$ cat config.mk
export PLATFORM = asap7
export DESIGN_NAME = master_bus_arbiter
export DESIGN_NICKNAME = d
export VERILOG_FILES = /design/src/rtl/master_bus_arbiter_pkg.sv /design/src/rtl/master_bus_arbiter_rr_priority_picker.sv /design/src/rtl/master_bus_arbiter.sv
export SDC_FILE = /design/constraint.sdc
export NUM_CORES = 1
export LEC_CHECK = 0
export BUFFER_PORTS_ARGS = -buffer_cell BUFx3_ASAP7_75t_R
export CAP_MARGIN = 30
export CORE_MARGIN = 0.5
export CORE_UTILIZATION = 56
export CORNER = TC
export CTS_BUF_LIST = BUFx8_ASAP7_75t_R
export CTS_CLUSTER_SIZE = 28
export DETAILED_ROUTE_END_ITERATION = 8
export PLACE_DENSITY_LB_ADDON = 0.08
export REMOVE_ABC_BUFFERS = 1
export SLEW_MARGIN = 20
export SYNTH_ARGS = -nofsm -noshare
export SYNTH_HDL_FRONTEND = slang
export SYNTH_HIERARCHICAL = 1
export SYNTH_MINIMUM_KEEP_SIZE = 0
export SYNTH_SLANG_ARGS = --single-unit
export TNS_END_PERCENT = 20
$ cat constraint.sdc
# times in ps, capacitances in fF
create_clock -name clk -period 340 [get_ports clk]
set_input_delay 17 -clock clk [delete_from_list [all_inputs] [get_ports clk]]
set_output_delay 17 -clock clk [all_outputs]
set_load 1 [all_outputs]
$ cat src/rtl/master_bus_arbiter_pkg.sv
// Shared types and helpers for the N-master bus arbiter.
// Pure declarations: no latency or backpressure of its own.
package master_bus_arbiter_pkg;

  localparam int MAX_BUS_MASTERS = 8;

  typedef enum logic {
    ARB_IDLE = 1'b0,
    ARB_BUSY = 1'b1
  } arb_state_t;

  // Zero input maps to index 0; callers qualify with their own busy/valid flag.
  function automatic int onehot_to_idx(input logic [MAX_BUS_MASTERS-1:0] oneHot);
    int idx;
    idx = 0;
    for (int i = 0; i < MAX_BUS_MASTERS; i++) begin
      if (oneHot[i]) idx = i;
    end
    return idx;
  endfunction

endpackage

$ cat src/rtl/master_bus_arbiter_rr_priority_picker.sv
// Rotating-priority picker: first requester found searching upward from ptr, wrapping.
// Purely combinational, zero latency; no backpressure (winner is all zeros when req is zero).
module rr_priority_picker #(
  parameter int N     = 2,
  parameter int IDX_W = 1
) (
  input  logic [N-1:0]     req,
  input  logic [IDX_W-1:0] ptr,
  output logic [N-1:0]     winner,
  output logic [IDX_W-1:0] winnerIdx
);

  logic found;

  always_comb begin
    winner    = '0;
    winnerIdx = '0;
    found     = 1'b0;
    for (int i = 0; i < N; i++) begin
      if (!found && req[(int'(ptr) + i) % N]) begin
        found                        = 1'b1;
        winner[(int'(ptr) + i) % N]  = 1'b1;
        winnerIdx                    = IDX_W'((int'(ptr) + i) % N);
      end
    end
  end

endmodule

$ cat src/rtl/master_bus_arbiter.sv
// N-master to 1-slave arbiter holding the grant for a whole transaction, with a stall watchdog.
// Request-to-slaveCmdValid latency 1 cycle; one idle bubble after each completion, abort or timeout.
module master_bus_arbiter
  import master_bus_arbiter_pkg::*;
#(
  parameter int  NUM_MASTERS = 2,
  parameter type TCmd        = logic,
  parameter type TResult     = logic,
  parameter int  ROUND_ROBIN = 1,
  parameter int  TIMEOUT     = 64
) (
  input  logic                   clk,
  input  logic                   rst_n,
  input  TCmd                    masterCmd [NUM_MASTERS],
  input  logic [NUM_MASTERS-1:0] masterCmdValid,
  output TResult                 masterResult [NUM_MASTERS],
  output logic [NUM_MASTERS-1:0] masterDone,
  output TCmd                    slaveCmd,
  output logic                   slaveCmdValid,
  input  TResult                 slaveResult,
  input  logic                   slaveDone,
  output logic [NUM_MASTERS-1:0] grant,
  output logic                   timeoutErr
);

  localparam int IDX_W = (NUM_MASTERS > 1) ? $clog2(NUM_MASTERS) : 1;
  localparam int CNT_W = ($clog2(TIMEOUT + 1) > 1) ? $clog2(TIMEOUT + 1) : 1;
  localparam logic [IDX_W-1:0] LAST_IDX = IDX_W'(NUM_MASTERS - 1);
  localparam logic [CNT_W-1:0] WD_LAST  = CNT_W'((TIMEOUT > 0) ? TIMEOUT - 1 : 0);

  arb_state_t             state, stateNext;
  logic [NUM_MASTERS-1:0] grantNext;
  logic [IDX_W-1:0]       ptr, ptrNext;
  logic [CNT_W-1:0]       wdCount, wdCountNext;

  logic [IDX_W-1:0]       ownerIdx;
  logic [IDX_W-1:0]       pickPtr;
  logic [NUM_MASTERS-1:0] pickWinner;
  logic [IDX_W-1:0]       pickIdx;
  logic                   busy;
  logic                   xferDone;
  logic                   abort;
  logic                   wdHit;
  logic [IDX_W-1:0]       rotPtr;

  // Fixed priority is just the rotating picker with its search start pinned to master 0.
  assign pickPtr = (ROUND_ROBIN != 0) ? ptr : '0;

  rr_priority_picker #(
    .N     (NUM_MASTERS),
    .IDX_W (IDX_W)
  ) uPicker (
    .req       (masterCmdValid),
    .ptr       (pickPtr),
    .winner    (pickWinner),
    .winnerIdx (pickIdx)
  );

  assign ownerIdx = IDX_W'(onehot_to_idx(MAX_BUS_MASTERS'(grant)));
  assign busy     = (state == ARB_BUSY);
  assign xferDone = busy && slaveDone;
  assign abort    = busy && !slaveDone && !masterCmdValid[ownerIdx];
  assign wdHit    = (TIMEOUT > 0) && busy && !slaveDone && (wdCount == WD_LAST);
  assign rotPtr   = (ownerIdx == LAST_IDX) ? '0 : ownerIdx + 1'b1;

  assign slaveCmd      = busy ? masterCmd[ownerIdx] : '0;
  assign slaveCmdValid = busy && masterCmdValid[ownerIdx];
  assign masterDone    = xferDone ? grant : '0;
  assign timeoutErr    = wdHit;

  always_comb begin
    for (int i = 0; i < NUM_MASTERS; i++) begin
      masterResult[i] = (xferDone && grant[i]) ? slaveResult : '0;
    end
  end

  always_comb begin
    stateNext   = state;
    grantNext   = grant;
    ptrNext     = ptr;
    wdCountNext = wdCount;
    case (state)
      ARB_IDLE: begin
        if (|masterCmdValid) begin
          stateNext   = ARB_BUSY;
          grantNext   = pickWinner;
          wdCountNext = '0;
        end
      end
      ARB_BUSY: begin
        // Done wins over a simultaneous valid drop, so completion is checked first.
        if (xferDone || abort || wdHit) begin
          stateNext = ARB_IDLE;
          grantNext = '0;
          ptrNext   = (ROUND_ROBIN != 0) ? rotPtr : '0;
        end else if (wdCount != '1) begin
          wdCountNext = wdCount + 1'b1;
        end
      end
      default: begin
        stateNext = ARB_IDLE;
        grantNext = '0;
      end
    endcase
  end

  always_ff @(posedge clk or negedge rst_n) begin
    if (!rst_n) begin
      state   <= ARB_IDLE;
      grant   <= '0;
      ptr     <= '0;
      wdCount <= '0;
    end else begin
      state   <= stateNext;
      grant   <= grantNext;
      ptr     <= ptrNext;
      wdCount <= wdCountNext;
    end
  end

  grantOneHot: assert property (@(posedge clk) disable iff (!rst_n) $onehot0(grant));
  doneOneHot:  assert property (@(posedge clk) disable iff (!rst_n) $onehot0(masterDone));
  doneOwned:   assert property (@(posedge clk) disable iff (!rst_n) (masterDone & ~grant) == '0);
  pickSane:    assert property (@(posedge clk) disable iff (!rst_n)
                                (|masterCmdValid) |-> pickWinner[pickIdx]);

endmodule

After elaboration in Yosys (flattened, before gate mapping)
Cells that the tools add are included.

cells by class
  add/subtract/negate cells = 3
  $lt $le $gt $ge = 6
  equality and inequality tests = 6
  muxes and demuxes = 33
  bitwise gates (word level) = 4
  reduce and logical (&&, ||, !) cells = 19

operators with widths
  kind                   count
  $mux W7                3
  $mux W1                20
  $pmux W7 S2            1
  $logic_and A1 B1 Y1    10
  $mux W2                5
  $add A7 B1 Y7 const B  1
  $eq A7 B6 Y1 const B   1
  $ne A7 B7 Y1 const B   1
  $lt A1 B2 Y1 const B   2
  $ne A2 B1 Y1 const B   2
  $ne A2 B2 Y1 const B   2
  $pmux W2 S2            1
  $reduce_and A2 Y1      2
  $logic_not A1 Y1       3
  $lt A2 B3 Y1 const B   1
  $reduce_and A3 Y1      1
  $add A1 B1 Y1 const B  2
  $demux W1 S1           2
  $ge A2 B1 Y1 const B   1
  $ge A2 B2 Y1 const B   1
  $logic_or A1 B1 Y1     2
  $not A1 Y2             1
  $or A2 B2 Y2           1
  $pmux W1 S2            1
  other kinds (4)        4

storage, ports and cells
  register bits after elaboration = 11
  input port bits = 8

Longest topological paths before layout
Gate-level depths: netlist of run 1.

  depth after elaboration = 10
  gate-level depth with buffers = 5
  depth with buffers taken out = 4

Hierarchy
Netlist of run 1, hierarchy kept.

modules (own cells, without submodules)
  module              instances  cells an instance  area each (um2)
  master_bus_arbiter  1          82                 10.818
  rr_priority_picker  1          4                  0.350

Worst setup path before layout of run 1
Ideal clock, no wire load.

  kind = flip-flop to flip-flop
  start point = reg wdCount[1]
  end point = reg wdCount[2]
  library setup time = 20.5 ps
  data arrival time = 233.3 ps
  required time = 319.5 ps
  path slack = 86.2 ps
  cell stages (with the launch flop) = 6
  period minus slack after synthesis = 253.8 ps
  cell sequence = DFFASRHQNx1 > BUFx6f > OR4x2 > OA221x2 > OAI21x1 > AO221x2

between the ends
  word-level cells in the longest chain between the ends = 5
  elaborated cells between the ends (all ways) = 11
  classes of those cells = 1 x add/sub; 4 x eq/ne; 3 x mux; 3 x reduce/logical

ends and longest elaborated chain
  item                                                   RTL line                   text
  from (decl)                                            master_bus_arbiter.sv:34   logic [CNT_W-1:0] wdCount, wdCountNext;
  from (signal assigned)                                 master_bus_arbiter.sv:117  wdCount <= wdCountNext;
  branches (longest 5 deep; another with $add A7 B1 Y7)  n/a

Several ways; the timed one is not identified. The select of a mux whose other input is x is not followed.
A chain may end at the register's enable or synchronous reset.

Worst setup path after layout of run 1
  start point = reg wdCount[1]
  end point = out timeoutErr

between the ends
  word-level cells in the longest chain between the ends = 2

ends and longest elaborated chain
  item                 RTL line                  text
  $eq A7 B6 Y1         master_bus_arbiter.sv:63  assign wdHit = (TIMEOUT > 0) && busy && !slaveDone && (wdCount == WD_LAST);
  $logic_and A1 B1 Y1  master_bus_arbiter.sv:63
  to (decl)            master_bus_arbiter.sv:23  output logic timeoutErr

No other way between the ends.

==> results of run 1 <==
-- kinds of logic after synthesis --
logic type | count (synthesis) | share of synthesized area
flops | 11 | 0.3734
compound gates | 19 | 0.2232
simple gates | 36 | 0.3029
buf+inv | 19 | 0.09661
other cells | 1 | 0.003916
-- final timing paths --
kind	startpoint	end	slack [ps]	cells after the start
worst min register to register	pickPtr	pickPtr	60	1
min in group clk	masterCmdValid[0]	busy	14	3
worst max-delay path	wdCount[1]	timeoutErr	58	4
worst max register to register	wdCount[1]	wdCount[2]	71	4
worst min-delay path	rst_n	pickPtr	6	3
max in group asynchronous	rst_n	wdCount[2]	322	3
-- flip-flops by register name, indices dropped and copies added, names as in the netlist --
signal	flops
grant	2
wdCount	7
pickPtr	1
busy	1
-- power breakdown --
group / internal (mW) / switching, mW
logic: 0.0369 / 0.0410
clock network: 0.0303 / 0.0136
registers: 0.0444 / 0.0145
-- timing repair --
action | 4_1_cts | 5_1_grt
endpoints found under the setup margin | 0 | 0
hold buffers | 2 | 0
hold endpoints to repair | 11 | 0
-- layout by cell type (no fill, tap or decap) --
master / n
BUFx3: 17
INVx1: 13
DFFASRHQNx1: 11
TIEHIx1: 11
NOR2x1: 10
AND2x2: 7
AO21x1: 5
AND5x1: 5
OR2x2: 3
NAND2x1: 3
OAI21x1: 3
OR3x1: 3
AO221x2: 3
BUFx8: 3
INVx2: 2
AND3x1: 2
OA211x2: 2
BUFx2: 2
OR4x2: 1
OR5x1: 1
OA31x2: 1
AOI22x1: 1
OA221x2: 1
AOI211x1: 1
AND4x2: 1
OA21x2: 1
AOI21x1: 1
-- layout make-up --
| type | count | share of cell area |
|---|---|---|
| multi-input combinational | 55 | 0.4108 |
| clock inverter | 1 | 0.003058 |
| inverter | 14 | 0.04485 |
| tap | 32 | 0.06524 |
| tie | 11 | 0.03364 |
| clock buffer | 3 | 0.03670 |
| sequential | 11 | 0.2915 |
| timing repair buffer | 19 | 0.1142 |
-- through the flow --
step                utilization  instance area, um2  power (mW)  worst slack, ps
floorplan                     -               11.17      0.1139            64.93
global placement         0.7191               13.59      0.1357            74.73
detailed placement       0.7191               13.59      0.1368            72.31
CTS                      0.7569               14.30      0.1814            57.48
global route             0.7569               14.30      0.1878            51.46
finish                   0.7569               14.30      0.1808            57.77
-- worst reg2reg max path, stage by stage (launching register included) --
cell	delay [ps]
DFFASRHQNx1	81
OR4x2	64
OA221x2	48
OAI21x1	23
AO221x2	35
-- routing by layer --
layer / wire length [um] / vias to the layer above / global-route usage
M7: 0 / - / 0
M6: 0 / 0 / 0
M5: 8 / 0 / 0.04931
M4: 19 / 13 / 0.02235
M3: 84 / 55 / 0.1455
M2: 71 / 451 / 0.2142
M1: - / 341 / -
==> run metrics, run 1 <==
Multi-input gate area 5.876 um2; leakage 10.44 nW; final cell count without fillers 146; CP cell instances OR4x2 -> OR5x1 -> INVx1 -> BUFx3; antenna-violating nets left 0; Async SR Flop Fraction 1.000; PD cells 12640 nW/um2; Total Die Area 29.87 um2; Row Count 16; global-route wire length before repair 307 um; main flop type after synthesis DFFASRHQNx1; wire per inst 1.253 um; Setup TNS Final 0 ps; fin crit share 0.8301; worst hold path type input port to asynchronous set/reset pin; outcome complete, no violations; H-tree levels 1; dpl cells 140; Commonest cells post-synth 12 x INVx1, 11 x DFFASRHQNx1, 10 x NOR2x1, 7 x AND2x2; FMAX 3543 MHz; CP peak stage delay 81 ps; Slew HR 0.7782; worst vdd ir 0.004475 V; Die Width 5.465 um; clk buf depth 2; Final Net Count 123; Clock Tree Root BUFx8; Worst EP required 323 ps; I/O Buffers 16; CP delay by family, top simple AND/OR/NAND/NOR gates; # fillers 104; dpl hpwl 145.1 um; setup bufs post-CTS 0; Crit. End Element primary output; grt ovf 0; worst-skew pair later-pin latency 42 ps; clk_skew 0.9353 ps; CTS Sinks 11; post_cts resized 0; largest net degree at the start of global routing 14; Tightest Pin Transition 70.97 ps; Arr. time, crit path 265 ps; layout cell share with drive strength beyond 1 0.3860; clk slew on worst S/H paths 11 ps; critical path class flip-flop to primary output; Cell Area, Synth 11.17 um2; synthesis-to-layout area growth 28.07%; # diodes 0; area of the core 18.90 um2; max cap viols 0; Syn Inst Count 86; top cells by area, synth DFFASRHQNx1 37%, NOR2x1 7.8%, AND2x2 5.5%; Yosys warnings 33; WP buf/inv 2; CTS buffer count 3; CTS tree done; Slew Viols, Final 0; CP Launch Type flip-flop; register area share after synthesis 0.3734; Initial Util 0.5910; Setup-failing EPs final 0; vias per inst 5.890; # DRC 0; Die Ht 5.465 um; gr usage total 0.08621; slowest CP cell DFFASRHQNx1; CP Max Fanout 7; syn_area_per_cell 0.1299 um2; hold_ws 5.587 ps; Initial DRT Pass Iterations 4; vias in the first global route 752; drt total wl 183 um; crit path time final 282.2 ps; Register Area 4.170 um2; Final Hold Violating Endpoints 0; Yosys cell types 26; area leader, netlist DFFASRHQNx1; Synth top area share 0.3734; detailed router's first-iteration violation count 18; RSZ-0062 raised after global routing false; GP Congestion 0.4939; vias 860; flop and latch count out of synthesis 11; most numerous cell in the Yosys netlist INVx1; IO Pins 17
Power figures use the tool's default switching activity.
==> inputs of run 2 (changes only) <==
--- a/config.mk
+++ b/config.mk
@@ -8,7 +8,7 @@
 export BUFFER_PORTS_ARGS = -buffer_cell BUFx3_ASAP7_75t_R
 export CAP_MARGIN = 30
 export CORE_MARGIN = 0.5
-export CORE_UTILIZATION = 56
+export CORE_UTILIZATION = 51
 export CORNER = TC
 export CTS_BUF_LIST = BUFx8_ASAP7_75t_R
 export CTS_CLUSTER_SIZE = 28
==> constraint.sdc (replaced) <==
# times in ps, capacitances in fF
create_clock -name clk -period 250 [get_ports clk]
set_input_delay 12.5 -clock clk [delete_from_list [all_inputs] [get_ports clk]]
set_output_delay 12.5 -clock clk [all_outputs]
set_load 1 [all_outputs]
==> run metrics, run 2 (same netlist as run 1, synthesis figures left out) <==
CTS buffer count 3 (unchanged); crit path time final 256.5 ps; Initial DRT Pass Iterations 2 (was 4); Crit. End Element flip-flop (was primary output); # fillers 126 (was 104); vias per inst 5.811 (was 5.890); detailed router's first-iteration violation count 8 (was 18); CP Max Fanout 8 (was 7); clk buf depth 2 (unchanged); Total Die Area 32.25 um2 (was 29.87 um2); Row Count 17 (was 16); GP Congestion 0.4948 (was 0.4939); final cell count without fillers 159 (was 146); Initial Util 0.5301 (was 0.5910); highest-count cells in the layout ignoring fill and taps 27 x BUFx3, 13 x INVx1, 11 x DFFASRHQNx1, 11 x TIEHIx1, 10 x NOR2x1 (was 17 x BUFx3, 13 x INVx1, 11 x DFFASRHQNx1, 11 x TIEHIx1, 10 x NOR2x1); synthesis-to-layout area growth 37.73% (was 28.07%); dpl cells 149 (was 140); outcome complete, but fails checks (was complete, no violations); vias in the first global route 845 (was 752); RSZ-0062 raised after global routing true (was false); clk slew on worst S/H paths 11 ps (about the same); CTS Sinks 11 (unchanged); H-tree levels 1 (unchanged); biggest regs wdCount x7, grant x2 (unchanged); IO Pins 17 (unchanged); gr usage total 0.1011 (was 0.08621); most common library cell in the layout ignoring fill and taps BUFx3 (unchanged); # diodes 0 (unchanged); # DRC 0 (unchanged); layout cell share with drive strength beyond 1 0.4400 (was 0.3860); dpl hpwl 162.7 um (was 145.1 um); antenna-violating nets left 0 (unchanged); Place WS 6.044 ps (was 72.31 ps); Slew Viols, Final 0 (unchanged); leakage 12.77 nW (was 10.44 nW); Worst EP required 275 ps (was 323 ps); critical path class flip-flop to flip-flop (was flip-flop to primary output); worst hold path type input port to asynchronous set/reset pin (unchanged); Final Hold Violating Endpoints 0 (unchanged); FMAX 3898 MHz; PD cells 16820 nW/um2 (was 12640 nW/um2); worst-skew pair later-pin latency 42 ps (about the same); Final Net Count 134 (was 123); Clock Tree Root BUFx8 (unchanged); CP Launch Type flip-flop (unchanged); max cap viols 0 (unchanged); CTS tree done (unchanged); I/O Buffers 16 (unchanged); vias 924 (was 860); Die Width 5.679 um (was 5.465 um); Largest Register wdCount (unchanged); fin crit share 1.026; Die Ht 5.679 um (was 5.465 um); clk_skew 0.9357 ps (was 0.9353 ps); drt total wl 219 um (was 183 um); max reg flops 7 (unchanged); area of the core 21.07 um2 (was 18.90 um2); global-route wire length before repair 366 um (was 307 um); grt ovf 0 (unchanged); Tightest Pin Transition 73.51 ps (was 70.97 ps); worst vdd ir 0.006801 V (was 0.004475 V); Setup TNS Final -24.94 ps (was 0 ps); wire per inst 1.377 um (was 1.253 um); PnR worst setup slack -6.531 ps (was 57.77 ps); Slew HR 0.7703 (was 0.7782); Setup-failing EPs final 6 (was 0); violated checks setup timing; largest net degree at the start of global routing 14 (unchanged); Arr. time, crit path 282 ps (was 265 ps)
-- run 2: cell count changes in the layout (fill, tap and decap cells not counted) --
cell	before	now
BUFx3	17	27
BUFx6f	0	1
-- run 2: path summary, 6_finish.rpt --
check / from / slack [ps] / to / cells past startpoint
max: wdCount[0] / -7 / wdCount[3] / 5
min: rst_n / 2 / busy / 3
max reg2reg: wdCount[0] / -7 / wdCount[3] / 5
min reg2reg: pickPtr / 62 / pickPtr / 1
max in group asynchronous: rst_n / 235 / wdCount[2] / 3
min in group clk: masterCmdValid[1] / 10 / busy / 3
-- run 2: power by group --
part           internal, mW  leakage, nW  total (mW)  switching [mW]
Combinational        0.0600         10.3       0.128          0.0678
Sequential           0.0603         1.70      0.0716          0.0112
Clock                0.0413        0.742      0.0594          0.0181
-- run 2: layout make-up --
cell class / count / area (um2) / share of cell area
timing repair buffer: 30 / 2.654 / 0.1725
tie: 11 / 0.4811 / 0.03128
sequential: 11 / 4.170 / 0.2711
inverter: 14 / 0.6415 / 0.04171
tap: 34 / 0.9914 / 0.06445
clock buffer: 3 / 0.5249 / 0.03412
clock inverter: 1 / 0.04374 / 0.002844
multi-input combinational: 55 / 5.876 / 0.3820
-- run 2: critical path, cell delays in order (launching register included) --
cell	delay, ps
DFFASRHQNx1	60
OR4x2	51
BUFx3	21
OA221x2	42
OAI21x1	25
AO221x2	38
-- run 2: per-stage QoR --
stage / hold WS, ps / power [mW] / area [um2] / util
2_1_floorplan: -8.663 / 0.1549 / 11.17 / -
3_3_place_gp: 11.35 / 0.1970 / 14.26 / 0.6768
3_5_place_dp: 11.64 / 0.1987 / 14.26 / 0.6768
4_1_cts: 1.891 / 0.2592 / 15.29 / 0.7260
5_1_grt: 2.860 / 0.2679 / 15.38 / 0.7301
6_report: 2.338 / 0.2587 / 15.38 / 0.7301
-- run 2: metal layers --
layer,vias up,routed length [um],global-route usage,part of all wire
M3,51,110,0.1950,0.50
M5,0,6,0.04903,0.027
M4,9,22,0.03170,0.10
M2,501,79,0.2239,0.36
M1,363,-,-,-
M6,0,0,0,0
M7,-,0,0,0
-- run 2: what timing repair did --
| item | in CTS | in global routing |
|---|---|---|
| endpoints found under the setup margin | 1 | 8 |
| setup buffers | 3 | 1 |
| hold buffers | 2 | 0 |
| gates resized for setup | 1 | 0 |
| gates cloned | 0 | 0 |
| hold endpoints to repair | 11 | 0 |
| pin swaps | 2 | 1 |
==> inputs of run 3 (changes only) <==
--- a/config.mk
+++ b/config.mk
@@ -5,8 +5,8 @@
 export SDC_FILE = /design/constraint.sdc
 export NUM_CORES = 1
 export LEC_CHECK = 0
-export BUFFER_PORTS_ARGS = -buffer_cell BUFx3_ASAP7_75t_R
-export CAP_MARGIN = 30
+export BUFFER_PORTS_ARGS = -buffer_cell BUFx2_ASAP7_75t_R
+export CAP_MARGIN = 0
 export CORE_MARGIN = 0.5
 export CORE_UTILIZATION = 51
 export CORNER = TC
==> run metrics, run 3 (same netlist as run 1, synthesis figures left out) <==
most common library cell in the layout ignoring fill and taps BUFx2 (was BUFx3); Final Net Count 133 (was 134); Arr. time, crit path 233 ps (was 282 ps); switch share 0.3801 (was 0.3754); Pint 0.1616 mW (about the same); dpl hpwl 159.2 um (was 162.7 um); Total Die Area 32.25 um2 (unchanged); Register Area 4.170 um2 (unchanged); dpl cells 149 (unchanged); vias in the first global route 829 (was 845); outcome complete, no violations (was complete, but fails checks); final cell count without fillers 158 (was 159); leakage 11.44 nW (was 12.77 nW); clk_skew 1.261 ps (was 0.9357 ps); worst hold path type input port to asynchronous set/reset pin (unchanged); Die Width 5.679 um (unchanged); clk buf depth 2 (unchanged); Largest Register wdCount (unchanged); Tightest Pin Transition 73.08 ps (was 73.51 ps); DR WL M4 29 um (was 22 um); H-tree levels 1 (unchanged); NetSw 0.09910 mW (was 0.09713 mW); PD cells 17380 nW/um2 (was 16820 nW/um2); Row Count 17 (unchanged); clock power share 0.232 (was 0.229); cell area after layout 15.00 um2 (was 15.38 um2); CP Max Fanout 3 (was 8); drt total wl 211 um (was 219 um); total power draw 0.2607 mW (was 0.2587 mW); biggest regs wdCount x7, grant x2 (unchanged); fin crit share 0.9825 (was 1.026); Initial DRT Pass Iterations 3 (was 2); Die Ht 5.679 um (unchanged); highest-count cells in the layout ignoring fill and taps 18 x BUFx2, 13 x INVx1, 11 x DFFASRHQNx1, 11 x TIEHIx1, 11 x BUFx3 (was 27 x BUFx3, 13 x INVx1, 11 x DFFASRHQNx1, 11 x TIEHIx1, 10 x NOR2x1); CTS tree done (unchanged); CP Launch Type flip-flop (unchanged); # diodes 0 (unchanged); CTS buffer count 3 (unchanged); CTS Sinks 11 (unchanged); Multi-input gate area 5.876 um2 (unchanged); Place WS 5.596 ps (was 6.044 ps); max cap viols 0 (unchanged); vias per inst 5.867 (was 5.811); wl on M2 77 um (was 79 um); IO Pins 17 (unchanged); PnR worst setup slack 4.380 ps (was -6.531 ps); layout cell share with drive strength beyond 1 0.4355 (was 0.4400); synthesis-to-layout area growth 34.34% (was 37.73%); wire per inst 1.335 um (was 1.377 um); Setup TNS Final 0 ps (was -24.94 ps); Clock Tree Root BUFx8 (unchanged); Initial Util 0.5301 (unchanged); Crit. End Element primary output (was flip-flop); Setup-failing EPs final 0 (was 6); combinational power share 0.493 (was 0.494); Slew Viols, Final 0 (unchanged); placed inst area 14.03 um2 (was 14.26 um2); gr usage total 0.09296 (was 0.1011); vias 927 (was 924); area of the core 21.07 um2 (unchanged); hold_ws 3.157 ps (was 2.338 ps); clk slew on worst S/H paths 12 ps (was 11 ps); Final Hold Violating Endpoints 0 (unchanged); global-route wire length before repair 346 um (was 366 um); # DRC 0 (unchanged); Slew HR 0.7716 (was 0.7703); crit path time final 245.6 ps (was 256.5 ps); detailed router's first-iteration violation count 6 (was 8); largest net degree at the start of global routing 14 (unchanged); antenna-violating nets left 0 (unchanged); Util after Layout 0.7121 (was 0.7301); worst-skew pair later-pin latency 43 ps (was 42 ps); # fillers 120 (was 126); WL M3 99 um (was 110 um); I/O Buffers 16 (unchanged); RSZ-0062 raised after global routing true (unchanged); grt ovf 0 (unchanged); FMAX 4071 MHz (was 3898 MHz); worst vdd ir 0.004614 V (was 0.006801 V); critical path class flip-flop to primary output (was flip-flop to flip-flop); GP Congestion 0.5041 (was 0.4948); Worst EP required 238 ps (was 275 ps); Flop pwr share 0.275 (was 0.277); max reg flops 7 (unchanged)
[run 3: cell types whose count changed in the layout (fill, tap and decap cells not counted), sizes merged]
cell,change
BUF,-1
[run 3: cell type report]
class,instances,share of cell area
multi-input cells,55,0.3916
flip-flops and latches,11,0.2779
repair buffers,29,0.1516
well taps,34,0.06608
inverters,14,0.04276
clock buffers,3,0.03499
tie cells,11,0.03207
clock inverters,1,0.002915
[run 3: worst paths after layout]
path                                   startpoint         end  slack [ps]  cells after the start
worst min register to register            pickPtr     pickPtr          62                      1
min in group clk                masterCmdValid[1]        busy          15                      3
max in group asynchronous                   rst_n  wdCount[4]         234                      3
worst min-delay path                        rst_n  wdCount[3]           3                      3
worst max-delay path                   wdCount[3]  timeoutErr           4                      4
worst max register to register         wdCount[3]    grant[1]          12                      5
[run 3: metal layers]
metal	part of all wire	GRT usage	vias up
M7	0	0	-
M6	0	0	0
M5	0.024	0.04160	0
M4	0.14	0.03026	9
M3	0.47	0.1720	75
M2	0.36	0.2171	482
M1	-	-	361
[run 3: worst max-delay path: stages, from the launching register on]
cell and delay [ps]:
DFFASRHQNx1 60, OR4x2 53, OR5x1 48, INVx1 10
BUFx2 18
[run 3: what timing repair did]
action,in CTS,in global routing
hold endpoints to repair,11,0
setup endpoints to repair,1,2
setup buffers,2,2
resized for setup,0,0
pin swaps,1,0
hold buffers,2,0
[run 3: power by group through the flow]
| stage | clock (mW) | sequential (mW) | combinational (mW) |
|---|---|---|---|
| CTS | 0.0614 | 0.0716 | 0.122 |
| global route | 0.0635 | 0.0725 | 0.135 |
| floorplan | 0 | 0.0876 | 0.0673 |
| finish | 0.0605 | 0.0716 | 0.129 |
| detailed placement | 0 | 0.0723 | 0.121 |
| global placement | 0 | 0.0724 | 0.120 |
